**src/rtl/board_debug_ctrl_pkg.sv**
```systemverilog
// ---------------------------------------------------------------------------
// board_dbg_pkg
//   Shared types and constants for the board debug controller.
//   - state_t    : run/step/halt/break controller state encoding
//   - HEX_SEG    : active-low {dp,g,f,e,d,c,b,a} patterns for hex digits 0-F
//   - clog2()    : counter width helper (never returns less than 1)
// Optional build macro used by files importing this package:
//   BOARD_DBG_FREEZE_EN - adds a display-freeze input to the bus.
// ---------------------------------------------------------------------------
package board_dbg_pkg;

    typedef enum logic [1:0] {
        ST_HALT  = 2'd0,
        ST_RUN   = 2'd1,
        ST_STEP  = 2'd2,
        ST_BREAK = 2'd3
    } state_t;

    // Index 0 is the rightmost entry. Bit 7 (dp) is always 1, i.e. off.
    localparam logic [15:0][7:0] HEX_SEG = {
        8'h8E, 8'h86, 8'hA1, 8'hC6,   // F E D C
        8'h83, 8'h88, 8'h90, 8'h80,   // B A 9 8
        8'hF8, 8'h82, 8'h92, 8'h99,   // 7 6 5 4
        8'hB0, 8'hA4, 8'hF9, 8'hC0    // 3 2 1 0
    };

    // Bits needed to hold values 0..value-1; at least 1 so that a counter
    // with a single state still has a legal declaration.
    function automatic int clog2(input int value);
        int r;
        r = 1;
        for (int i = 1; i < 32; i++) begin
            if (((value - 1) >> i) != 0) r = i + 1;
        end
        return r;
    endfunction

endpackage

```
**src/rtl/board_debug_ctrl_if.sv**
```systemverilog
// ---------------------------------------------------------------------------
// board_dbg_if
//   Bundles every non-clock/reset signal of board_debug_ctrl.
//   slave  : the controller side (consumes run/step/probes, drives display)
//   master : the board/test side
// Signalling: there is no valid/ready handshake on this bus. run, choose,
// probe, pc, inst, bp_addr, bp_ena (and freeze) are levels sampled every
// clk; step_btn is an asynchronous level whose rising edges are counted;
// cpu_en is a single-clk enable pulse; halted, state, step_count, o_seg and
// o_sel are levels valid every clk.
// Optional macro: BOARD_DBG_FREEZE_EN adds the freeze input.
// ---------------------------------------------------------------------------
interface board_dbg_if #(
    parameter int NUM_CH = 8,
    parameter int DATA_W = 32,
    parameter int DIGITS = 8
);
    import board_dbg_pkg::*;

    logic                       run;
    logic                       step_btn;
    logic [NUM_CH-1:0]          choose;
    logic [NUM_CH*DATA_W-1:0]   probe;
    logic [DATA_W-1:0]          pc;
    logic [DATA_W-1:0]          inst;
    logic [DATA_W-1:0]          bp_addr;
    logic                       bp_ena;
`ifdef BOARD_DBG_FREEZE_EN
    logic                       freeze;
`endif
    logic                       cpu_en;
    logic                       halted;
    logic [31:0]                step_count;
    logic [7:0]                 o_seg;
    logic [DIGITS-1:0]          o_sel;
    state_t                     state;      // controller state, for debug

    modport slave (
`ifdef BOARD_DBG_FREEZE_EN
        input  freeze,
`endif
        input  run, step_btn, choose, probe, pc, inst, bp_addr, bp_ena,
        output cpu_en, halted, step_count, o_seg, o_sel, state
    );

    modport master (
`ifdef BOARD_DBG_FREEZE_EN
        output freeze,
`endif
        output run, step_btn, choose, probe, pc, inst, bp_addr, bp_ena,
        input  cpu_en, halted, step_count, o_seg, o_sel, state
    );

endinterface

```
**src/rtl/board_debug_ctrl_seg_hex_scan.sv**
```systemverilog
// ---------------------------------------------------------------------------
// seg_hex_scan
//   Multiplexed 7-segment hex scanner. Advances the digit index every
//   SEG_DIV clks (wrapping DIGITS-1 -> 0), latches the display word once per
//   scan as digit 0 begins, and registers o_sel/o_seg together so both lag
//   the digit index by exactly one clk. Digit d shows nibble d.
// Ports:
//   clk, rst : clock, synchronous active-high reset
//   word     : word to display, sampled at the start of each scan
//   hold     : 1 = keep the current latched word (scanning continues)
//   o_seg    : active-low segments {dp,g..a}; dp always off
//   o_sel    : active-low one-hot digit select
// ---------------------------------------------------------------------------
module seg_hex_scan
    import board_dbg_pkg::*;
#(
    parameter int DIGITS  = 8,
    parameter int SEG_DIV = 4
) (
    input  logic                  clk,
    input  logic                  rst,
    input  logic [4*DIGITS-1:0]   word,
    input  logic                  hold,
    output logic [7:0]            o_seg,
    output logic [DIGITS-1:0]     o_sel
);

    localparam int SW = clog2(SEG_DIV);
    localparam int DW = clog2(DIGITS);
    localparam logic [SW-1:0] SEG_LAST = SW'(SEG_DIV - 1);
    localparam logic [DW-1:0] DIG_LAST = DW'(DIGITS - 1);

    logic [SW-1:0]         seg_cnt;
    logic [DW-1:0]         dig_idx;
    logic [4*DIGITS-1:0]   word_q;
    logic                  advance;
    logic                  scan_wrap;
    logic [3:0]            nibble;

    assign advance   = (seg_cnt == SEG_LAST);
    // Index is about to return to 0: the next scan starts with a fresh word.
    assign scan_wrap = advance && (dig_idx == DIG_LAST);
    assign nibble    = 4'(word_q >> {dig_idx, 2'b00});

    always_ff @(posedge clk) begin
        if (rst) begin
            seg_cnt <= '0;
            dig_idx <= '0;
            word_q  <= '0;
            o_sel   <= ~DIGITS'(1);
            o_seg   <= 8'hFF;
        end else begin
            seg_cnt <= advance ? '0 : seg_cnt + 1'b1;
            if (advance) begin
                dig_idx <= (dig_idx == DIG_LAST) ? '0 : dig_idx + 1'b1;
            end
            if (scan_wrap && !hold) begin
                word_q <= word;
            end
            // Select and segments come from the same index, so they always
            // change on the same clk.
            o_sel <= ~(DIGITS'(1) << dig_idx);
            o_seg <= HEX_SEG[nibble];
        end
    end

endmodule

```
**src/rtl/board_debug_ctrl.sv**
```systemverilog
// ---------------------------------------------------------------------------
// board_debug_ctrl
//   Run/step/halt/breakpoint controller for the board CPU plus a probe
//   display. All timing is done with enables on the single clock clk; the
//   CPU advances only on clks where cpu_en is 1.
// Ports:
//   clk   : board clock
//   rst   : synchronous active-high reset
//   bus   : board_dbg_if.slave
//     run        level, 1 = free-run request
//     step_btn   asynchronous button; each rising edge = one step request
//     choose     one-hot priority channel select (highest set bit wins,
//                all-zero selects channel 0)
//     probe      NUM_CH words, channel c at [c*DATA_W +: DATA_W]
//     pc, inst   current CPU pc / fetched instruction
//     bp_addr, bp_ena  breakpoint pc and enable
//     cpu_en     one-clk CPU advance enable
//     halted     1 in HALT or BREAK
//     step_count cpu_en pulses since reset (wraps)
//     o_seg/o_sel  multiplexed hex display, active-low
//     state      current controller state
// Optional macro: BOARD_DBG_FREEZE_EN - bus.freeze=1 holds the displayed
//   word (scanning continues, cpu_en unaffected).
// ---------------------------------------------------------------------------
module board_debug_ctrl
    import board_dbg_pkg::*;
#(
    parameter int NUM_CH  = 8,
    parameter int DATA_W  = 32,
    parameter int DIGITS  = 8,
    parameter int CPU_DIV = 20000,
    parameter int SEG_DIV = 4
) (
    input  logic      clk,
    input  logic      rst,
    board_dbg_if.slave bus
);

    localparam int CW = clog2(CPU_DIV);
    localparam int IW = clog2(NUM_CH);
    localparam logic [CW-1:0] CPU_LAST = CW'(CPU_DIV - 1);

    // -----------------------------------------------------------------------
    // Step button: two synchroniser flops, one history flop, registered
    // rising-edge pulse. During reset all three flops follow the button so
    // a level already present at reset release is not seen as an edge.
    // -----------------------------------------------------------------------
    logic btn_s1, btn_s2, btn_s3;
    logic step_req;

    always_ff @(posedge clk) begin
        if (rst) begin
            btn_s1   <= bus.step_btn;
            btn_s2   <= bus.step_btn;
            btn_s3   <= bus.step_btn;
            step_req <= 1'b0;
        end else begin
            btn_s1   <= bus.step_btn;
            btn_s2   <= btn_s1;
            btn_s3   <= btn_s2;
            step_req <= btn_s2 & ~btn_s3;
        end
    end

    // -----------------------------------------------------------------------
    // Controller FSM
    // -----------------------------------------------------------------------
    state_t          state, state_nxt;
    logic [CW-1:0]   cpu_cnt, cpu_cnt_nxt;
    logic            cpu_en_c;
    logic [31:0]     step_count_q;
    logic            inst_zero;
    logic            bp_hit;

    assign inst_zero = (bus.inst == '0);
    assign bp_hit    = bus.bp_ena && (bus.pc == bus.bp_addr);

    always_ff @(posedge clk) begin
        if (rst) begin
            state        <= ST_HALT;
            cpu_cnt      <= '0;
            step_count_q <= '0;
        end else begin
            state   <= state_nxt;
            cpu_cnt <= cpu_cnt_nxt;
            if (cpu_en_c) step_count_q <= step_count_q + 32'd1;
        end
    end

    always_comb begin
        state_nxt   = state;
        cpu_cnt_nxt = '0;       // divider only holds a count while in RUN
        cpu_en_c    = 1'b0;
        case (state)
            ST_HALT: begin
                if (bus.run) begin
                    state_nxt = ST_RUN;
                end else if (step_req && !inst_zero) begin
                    state_nxt = ST_STEP;
                end
            end
            ST_RUN: begin
                // End-of-program outranks halt request, which outranks the
                // breakpoint; each of them suppresses the pulse.
                if (inst_zero || !bus.run) begin
                    state_nxt = ST_HALT;
                end else if (cpu_cnt == CPU_LAST) begin
                    if (bp_hit) begin
                        state_nxt = ST_BREAK;
                    end else begin
                        cpu_en_c = 1'b1;
                    end
                end else begin
                    cpu_cnt_nxt = cpu_cnt + 1'b1;
                end
            end
            ST_STEP: begin
                cpu_en_c  = !inst_zero;
                state_nxt = ST_HALT;
            end
            ST_BREAK: begin
                if (step_req) begin
                    state_nxt = ST_STEP;
                end else if (!bus.run) begin
                    state_nxt = ST_HALT;
                end
            end
            default: state_nxt = ST_HALT;
        endcase
    end

    assign bus.cpu_en     = cpu_en_c;
    assign bus.halted     = (state == ST_HALT) || (state == ST_BREAK);
    assign bus.step_count = step_count_q;
    assign bus.state      = state;

    // -----------------------------------------------------------------------
    // Channel select: last set bit in ascending order is the highest one.
    // -----------------------------------------------------------------------
    logic [IW-1:0]     sel_idx;
    logic [DATA_W-1:0] sel_word;

    always_comb begin
        sel_idx = '0;
        for (int c = 0; c < NUM_CH; c++) begin
            if (bus.choose[c]) sel_idx = IW'(c);
        end
    end

    assign sel_word = DATA_W'(bus.probe >> (int'(sel_idx) * DATA_W));

    logic hold;
`ifdef BOARD_DBG_FREEZE_EN
    assign hold = bus.freeze;
`else
    assign hold = 1'b0;
`endif

    seg_hex_scan #(
        .DIGITS  (DIGITS),
        .SEG_DIV (SEG_DIV)
    ) u_scan (
        .clk   (clk),
        .rst   (rst),
        .word  (sel_word),
        .hold  (hold),
        .o_seg (bus.o_seg),
        .o_sel (bus.o_sel)
    );

endmodule

```
**src/flat_wrapper.sv**
```systemverilog
// flat-port wrapper written by rule: the top's interface ports become plain ports
module board_debug_ctrl_flat import board_dbg_pkg::*;
#(
    parameter int NUM_CH  = 8,
    parameter int DATA_W  = 32,
    parameter int DIGITS  = 8,
    parameter int CPU_DIV = 20000,
    parameter int SEG_DIV = 4
)
  (clk, rst, bus_run, bus_step_btn, bus_choose, bus_probe, bus_pc, bus_inst, bus_bp_addr, bus_bp_ena, bus_cpu_en, bus_halted, bus_step_count, bus_o_seg, bus_o_sel, bus_state);
  board_dbg_if #(.NUM_CH(NUM_CH), .DATA_W(DATA_W), .DIGITS(DIGITS)) bus_i ();
  input  logic clk;
  input  logic rst;
  input wire logic [$bits(bus_i.run)-1:0] bus_run;
  input wire logic [$bits(bus_i.step_btn)-1:0] bus_step_btn;
  input wire logic [$bits(bus_i.choose)-1:0] bus_choose;
  input wire logic [$bits(bus_i.probe)-1:0] bus_probe;
  input wire logic [$bits(bus_i.pc)-1:0] bus_pc;
  input wire logic [$bits(bus_i.inst)-1:0] bus_inst;
  input wire logic [$bits(bus_i.bp_addr)-1:0] bus_bp_addr;
  input wire logic [$bits(bus_i.bp_ena)-1:0] bus_bp_ena;
  output wire logic [$bits(bus_i.cpu_en)-1:0] bus_cpu_en;
  output wire logic [$bits(bus_i.halted)-1:0] bus_halted;
  output wire logic [$bits(bus_i.step_count)-1:0] bus_step_count;
  output wire logic [$bits(bus_i.o_seg)-1:0] bus_o_seg;
  output wire logic [$bits(bus_i.o_sel)-1:0] bus_o_sel;
  output wire logic [$bits(bus_i.state)-1:0] bus_state;
  assign bus_i.run = bus_run;
  assign bus_i.step_btn = bus_step_btn;
  assign bus_i.choose = bus_choose;
  assign bus_i.probe = bus_probe;
  assign bus_i.pc = bus_pc;
  assign bus_i.inst = bus_inst;
  assign bus_i.bp_addr = bus_bp_addr;
  assign bus_i.bp_ena = bus_bp_ena;
  assign bus_cpu_en = bus_i.cpu_en;
  assign bus_halted = bus_i.halted;
  assign bus_step_count = bus_i.step_count;
  assign bus_o_seg = bus_i.o_seg;
  assign bus_o_sel = bus_i.o_sel;
  assign bus_state = bus_i.state;
  board_debug_ctrl #(.NUM_CH(NUM_CH), .DATA_W(DATA_W), .DIGITS(DIGITS), .CPU_DIV(CPU_DIV), .SEG_DIV(SEG_DIV)) u_core (.clk(clk), .rst(rst), .bus(bus_i));
endmodule
```
**config.mk**
```make
export PLATFORM = asap7
export DESIGN_NAME = board_debug_ctrl_flat
export DESIGN_NICKNAME = d
export VERILOG_FILES = /design/src/rtl/board_debug_ctrl_pkg.sv /design/src/rtl/board_debug_ctrl_if.sv /design/src/rtl/board_debug_ctrl_seg_hex_scan.sv /design/src/rtl/board_debug_ctrl.sv /design/src/flat_wrapper.sv
export SDC_FILE = /design/constraint.sdc
export NUM_CORES = 1
export LEC_CHECK = 0
export BUFFER_PORTS_ARGS = -buffer_cell BUFx3_ASAP7_75t_R
export CORE_MARGIN = 1
export CORE_UTILIZATION = 54
export CORNER = TC
export DETAILED_ROUTE_END_ITERATION = 8
export HOLD_SLACK_MARGIN = 3.0
export MAX_ROUTING_LAYER = M5
export PLACE_DENSITY_LB_ADDON = 0.15
export SLEW_MARGIN = 15
export SYNTH_ARGS = -nofsm -noshare
export SYNTH_HDL_FRONTEND = slang
export SYNTH_SLANG_ARGS = --single-unit
```
**constraint.sdc**
```tcl
# times in ps, capacitances in fF
create_clock -name clk -period 930 [get_ports clk]
set_clock_uncertainty 5 [all_clocks]
set_input_delay 93 -clock clk [delete_from_list [all_inputs] [get_ports clk]]
set_output_delay 93 -clock clk [all_outputs]
set_load 0.5 [all_outputs]
```
==> key figures, run 1 <==
Yosys
  – Post-synthesis async set-or-reset flop share: 0%
  – Main synth FF type: DFFHQNx1
  – Synth unique cells: 35
  – Sequential-to-total area share from yosys stat: 24.6%
  – Yosys reg bits: 105
  – Post-Synthesis Cells: 1,045
  – Synthesized area: 124 µm²
  – Syn nets: 1,410
  – Syn_area_per_cell: 0.119 µm²
  – Synth warnings: 1

STA
  – Final period utilization: 65.4%
  – Fin. Hold Viols: 0
  – Setup-failing EPs final: 0
  – Minimum clock period: 608 ps
  – Worst slew pin tran: 223 ps
  – Final hold slack: 19.1 ps
  – Fmax achieved: 1.65 GHz
  – Relative slew slack: 30.2%
  – Fin worst setup slack: 322 ps
  – RSZ-0062 raised after global routing: no
  – Final Slew Violations: 0
  – Setup_tns: 0 ps

Route
  – Vias per inst: 7.68
  – DRC Markers: 0
  – Drt pass-1 iters: 4
  – DRT antenna net count: 0
  – Routed WL: 3480 µm
  – Via count: 11.4k
  – Routed wire per std cell: 2.33 µm
  – Detailed router's first-iteration violation count: 461

GRT
  – Pin count of the biggest net entering global routing: 129
  – Total GRT Usage: 17.8%
  – Vias in the first global route: 10.8k
  – GRT overflow: 0
  – First-pass GRT wire length: 5320 µm

Worst setup path
  – CP Data Required Time: 832 ps
  – CP Class: in -> out
  – Reg2Reg Depth: 8
  – Crit path capture type: output port
  – CP Depth: 9
  – CP cell instances: BUFx3 > OR4x1 > OR2x2 > OR4x1 > NAND2x1 > AO221x1 > INVx1 > BUFx3 > BUFx3
  – Terminus of the critical flop-to-flop path: u_core.bus.step_count[10]
  – Worst Setup EP: bus_cpu_en
  – Reg-to-reg critical path startpoint: u_core.cpu_cnt[10]
  – CP peak stage delay: 109 ps
  – Critical Path Source: bus_inst[4]
  – Crit path buf inv count: 4
  – Crit-path most repeated cell: BUFx3
  – Crit start category: input pin
  – Slowest cell on the critical path: AO221x1
  – Worst R2R Setup Slack: 437 ps
  – Critical path peak fanout: 37
  – CP delay by family, top: simple AND/OR/NAND/NOR gates
  – WP data arrival: 510 ps

Cells and area
  – Area Growth Syn to Fin: 27.9%
  – Most frequent cells in the layout: BUFx3, OA211x2, INVx1
  – Antenna Cells: 0
  – Fillers: 1,284
  – Final #Nets: 1,739
  – Most common cell after layout, fill and taps aside: BUFx3
  – Ratio of cells with drive above 1 in the final layout: 54.0%
  – Design Area, Final: 159 µm²

Floorplan
  – Initial Utilization: 55.4%
  – Die Ht: 17.2 µm
  – Row Count: 55
  – Die Footprint: 295 µm²
  – Core ar.: 225 µm²
  – IO Count: 417
  – Die Wd: 17.2 µm

Clock network
  – CTS tree: built
  – Worst-path clk slew: 28 ps
  – # hold bufs at CTS: 0
  – Num Clock Sinks: 105
  – H-tree depth: 3
  – Setup bufs post-CTS: 0
  – Max clock buf depth: 2
  – CTS Buf Count: 9
  – Clk Latency, worst-skew pair: 67 ps
  – CTS resizes: 0
  – CTS root buffer: BUFx4

Outcome
  – Outcome: finished clean

Place
  – Worst slack, placed: 332 ps
  – PortBufs: 414
  – DP Area: 157 µm²
  – Placer congestion estimate: 0.667
  – Final HPWL DP: 2750 µm

Power and ir drop
  – Psw: 0.0000801 W
  – Pwr per Cell Area: 1980 mW/mm²
  – VDD IR max: 1.18 mV
  – Clock share of power: 27.5%
  – Sequential power share: 42.9%
  – Lkg Pwr: 154 nW
  – Sw Share: 25.4%
  – Int Power: 0.000235 W
  – Combinational share of power: 29.6%

Min path
  – Hold WC Path Type: in -> reg
  – Worst hold stages: 1

Flow run
  – Max-Cap Viols: 0
-- per-stage QoR --
step	cells	utilization (%)	power (W)
2_1_floorplan	1045	-	0.000195
3_3_place_gp	1473	69.8	0.000233
3_5_place_dp	1473	69.8	0.000234
4_1_cts	1489	70.8	0.000315
5_1_grt	1489	70.8	0.000323
6_report	1489	70.8	0.000315
-- synthesized netlist by cell type (all sizes together), types with 22 or more instances --
| cell | n | area share, % |
|---|---|---|
| BUF | 104 | 6.2 |
| OR2 | 25 | 1.8 |
| OA211 | 181 | 17 |
| AND3 | 47 | 3.3 |
| XNOR2 | 24 | 3.1 |
| OR4 | 29 | 2.4 |
| AO221 | 39 | 4.6 |
| AO211 | 32 | 6.0 |
| OR3 | 90 | 6.3 |
| NOR2 | 22 | 1.5 |
| NAND2 | 36 | 2.5 |
| INV | 119 | 4.2 |
| AO21 | 84 | 5.9 |
| DFFHQN | 105 | 25 |
-- kinds of logic after synthesis --
family | after synthesis | synth area share (%)
other | 1 | 0.0352
xor gates and xnor gates | 27 | 3.48
and+or+nand+nor | 290 | 21.4
adders and majority gates | 1 | 0.106
AOI/OAI and AO/OA | 398 | 40.0
buffers and inverters | 223 | 10.4
DFF | 105 | 24.6
-- power by group through the flow --
stage          registers, W  clock network [W]  logic [W]
2_1_floorplan      0.000140                  0  0.0000548
3_3_place_gp       0.000141                  0  0.0000920
3_5_place_dp       0.000141                  0  0.0000928
4_1_cts            0.000135          0.0000872  0.0000929
5_1_grt            0.000135          0.0000912  0.0000968
6_report           0.000135          0.0000868  0.0000933
-- layer usage --
metal	up-vias	GRT usage (%)	wire length, µm
M5	0	6.58	255
M4	238	8.03	509
M6	0	-	0
M1	4546	-	-
M7	-	-	0
M3	833	24.4	1520
M2	5816	28.7	1190
-- state kept, by name, indices dropped and copies added, names as in the netlist --
signal / cells
u_core.btn_s1: 1
u_core.btn_s2: 1
u_core.btn_s3: 1
u_core.bus.state: 2
u_core.bus.step_count: 32
u_core.cpu_cnt: 15
u_core.step_req: 1
u_core.u_scan.dig_idx: 3
u_core.u_scan.o_seg: 7
u_core.u_scan.o_sel: 8
u_core.u_scan.seg_cnt: 2
u_core.u_scan.word_q: 32
-- area by class of cell --
type	instances	area, µm²	area share, %
sequential	105	30.6	19.3
tie	1	0.0437	0.0275
inverter	119	5.22	3.28
timing repair buffer	422	37.0	23.3
clock buffer	14	2.01	1.27
multi-input combinational	716	80.7	50.8
clock inverter	2	0.175	0.110
tap	110	3.21	2.02
-- how the worst min path moves through the flow --
| stage | start | to | slack (ps) |
|---|---|---|---|
| after floorplan | u_core.btn_s3 | u_core.step_req | 43 |
| after global placement | u_core.btn_s3 | u_core.step_req | 45 |
| after detailed placement | u_core.btn_s3 | u_core.step_req | 45 |
| after CTS | bus_step_btn | u_core.btn_s1 | 18 |
| after global routing | bus_step_btn | u_core.btn_s1 | 15 |
| final | bus_step_btn | u_core.btn_s1 | 19 |
Power figures use the tool's default switching activity.
==> run 2, diff against run 1 <==
--- a/config.mk
+++ b/config.mk
@@ -7,7 +7,7 @@
 export LEC_CHECK = 0
 export BUFFER_PORTS_ARGS = -buffer_cell BUFx3_ASAP7_75t_R
 export CORE_MARGIN = 1
-export CORE_UTILIZATION = 54
+export CORE_UTILIZATION = 50
 export CORNER = TC
 export DETAILED_ROUTE_END_ITERATION = 8
 export HOLD_SLACK_MARGIN = 3.0
==> constraint.sdc (replaced) <==
# times in ps, capacitances in fF
create_clock -name clk -period 590 [get_ports clk]
set_clock_uncertainty 5 [all_clocks]
set_input_delay 59 -clock clk [delete_from_list [all_inputs] [get_ports clk]]
set_output_delay 59 -clock clk [all_outputs]
set_load 0.5 [all_outputs]
==> key figures, run 2 (synthesis results as in run 1) <==
Route
  – DRT antenna net count: 0 (unchanged)
  – Wire length on M2: 1230 µm (+3.8%)
  – Drt pass-1 iters: 4 (unchanged)
  – Detailed router's first-iteration violation count: 394 (-15%)
  – M4 routed WL: 499 µm (-2.0%)
  – Via count: 11.3k (-1.2%)
  – WL M3: 1490 µm (-2.0%)
  – Vias per inst: 7.54 (-1.8%)
  – DRC Markers: 0 (unchanged)
  – Highest routed metal layer: M5
  – Routed WL: 3450 µm (-0.83%)
  – Routed wire per std cell: 2.30 µm (-1.5%)

Worst setup path
  – Crit path capture type: register
  – CP peak stage delay: 81 ps (-29 ps)
  – WP data arrival: 509 ps (about the same)
  – Crit path buf inv count: 0 (-4)
  – Crit start category: register
  – Critical Path Source: u_core.bus.step_count[4]
  – CP Class: reg -> reg
  – Slowest cell on the critical path: OR5x1
  – CP delay by family, top: simple AND/OR/NAND/NOR gates
  – CP Data Required Time: 642 ps (-190 ps)
  – CP cell instances: OR5x1 > OR4x1 > OR2x6 > OR5x1 > OR4x1 > OR4x1 > NAND2x1
  – Crit-path most repeated cell: OR4x1
  – Reg-to-reg critical path startpoint: u_core.bus.step_count[4]
  – Critical path peak fanout: 9 (-76%)

Clock network
  – H-tree depth: 3 (unchanged)
  – Max clock buf depth: 2 (unchanged)
  – CTS Buf Count: 9 (unchanged)
  – Worst-path clk slew: 31 ps (+2 ps)
  – CTS root buffer: BUFx4
  – Num Clock Sinks: 105 (unchanged)
  – CTS tree: built
  – Clk Latency, worst-skew pair: 66 ps (about the same)

STA
  – Setup_tns: 0 ps (unchanged)
  – Final Slew Violations: 0 (unchanged)
  – Fin. Hold Viols: 0 (unchanged)
  – Fmax achieved: 2.19 GHz
  – Minimum clock period: 457 ps
  – Setup-failing EPs final: 0 (unchanged)
  – Fin worst setup slack: 133 ps (-189 ps)
  – Worst slew pin tran: 237 ps (+13.7 ps)
  – Final period utilization: 77.5%
  – RSZ-0062 raised after global routing: no
  – Relative slew slack: 25.9% (-4.3 points)

Floorplan
  – Row Count: 58 (+5.5%)
  – Die Ht: 17.8 µm (+3.5%)
  – Die Footprint: 316 µm² (+7.0%)
  – IO Count: 417 (unchanged)
  – Initial Utilization: 50.5% (-4.8 points)
  – Die Wd: 17.8 µm (+3.5%)
  – Core ar.: 246 µm² (+9.6%)

Cells and area
  – Area Growth Syn to Fin: 28.2%
  – Fillers: 1,417 (+10%)
  – Final Non-Filler Cells: 1,499 (+0.67%)
  – FF+latch area: 30.6 µm² (unchanged)
  – Most frequent cells in the layout: BUFx3, OA211x2, INVx1
  – Post-layout util: 64.8% (-6.1 points)
  – Antenna Cells: 0 (unchanged)
  – Multi-input gate area: 80.7 µm² (unchanged)
  – Ratio of cells with drive above 1 in the final layout: 54.2% (+0.13 points)
  – Most common cell after layout, fill and taps aside: BUFx3
  – Final #Nets: 1,745 (+0.35%)

Power and ir drop
  – Int Power: 0.000358 W (+52%)
  – Lkg Pwr: 154 nW (+0.21%)
  – Power Total: 0.000484 W (+53%)
  – Sw Share: 26.0% (+0.64 points)
  – Pwr per Cell Area: 3040 mW/mm² (+53%)
  – Clock share of power: 25.2% (-2.3 points)
  – VDD IR max: 1.90 mV (+61%)
  – Sequential power share: 44.1% (+1.2 points)
  – Psw: 0.000126 W (+57%)
  – Combinational share of power: 30.7% (+1.1 points)

Min path
  – Hold_sp: bus_step_btn
  – Hold WC Path Type: in -> reg

Place
  – PortBufs: 414 (unchanged)
  – Final HPWL DP: 2740 µm (-0.38%)
  – Placer congestion estimate: 0.666 (-0.12%)
  – Placed cell count: 1,483 (+0.68%)
  – Worst slack, placed: 133 ps (-198 ps)

GRT
  – Vias in the first global route: 10.9k (+0.59%)
  – Total GRT Usage: 16.6% (-1.2 points)
  – Pin count of the biggest net entering global routing: 129 (unchanged)
  – First-pass GRT wire length: 5360 µm (+0.66%)
  – GRT overflow: 0 (unchanged)

Outcome
  – Outcome: finished clean

Flow run
  – Max-Cap Viols: 0 (unchanged)
==> run 2: power by group through the flow <==
stage | logic (W) | clock network (W) | registers (W)
after CTS | 0.000148 | 0.000123 | 0.000213
after floorplan | 0.0000863 | 0 | 0.000221
after global placement | 0.000147 | 0 | 0.000222
after global routing | 0.000154 | 0.000130 | 0.000213
final | 0.000148 | 0.000122 | 0.000213
after detailed placement | 0.000147 | 0 | 0.000222
==> run 2: per-layer routing <==
layer,up-vias,global-route usage (%)
M1,4556,-
M2,5760,27.3
M3,783,23.0
M4,200,7.52
M5,0,5.19
M6,0,-
M7,-,-
==> run 2: worst reg2reg max path: stages (launching register included) <==
cell      delay [ps]
DFFHQNx1          69
OR5x1             66
OR4x1             70
OR2x6             44
OR5x1             81
OR4x1             59
OR4x1             43
NAND2x1           12
==> run 2: timing repair <==
action                                 4_1_cts  5_1_grt
endpoints found under the hold margin        1        1
gates resized for setup                      0        0
hold buffers                                 1        1
setup buffers                                0        0
==> run 2: path summary, 6_finish.rpt <==
| check | slack (ps) | endpoint | cells after the start |
|---|---|---|---|
| worst min register to register | 44 | u_core.step_req | 1 |
| worst max register to register | 133 | u_core.bus.step_count[31] | 7 |
| worst min-delay path | 24 | u_core.btn_s1 | 3 |
| worst max-delay path | 133 | u_core.bus.step_count[31] | 7 |
==> run 2: final cells by class <==
class,instances,share of cell area (%)
multi-input combinational,716,50.7
inverter,119,3.28
clock inverter,3,0.165
tie,1,0.0274
clock buffer,11,0.979
tap,116,2.12
timing repair buffer,428,23.6
sequential,105,19.2
==> run 2: through the flow <==
stage,hold WS [ps],cell area [µm²]
floorplan,43.4,124
global placement,43.8,157
detailed placement,44.4,157
CTS,3.81,159
global route,19.7,159
finish,23.7,159
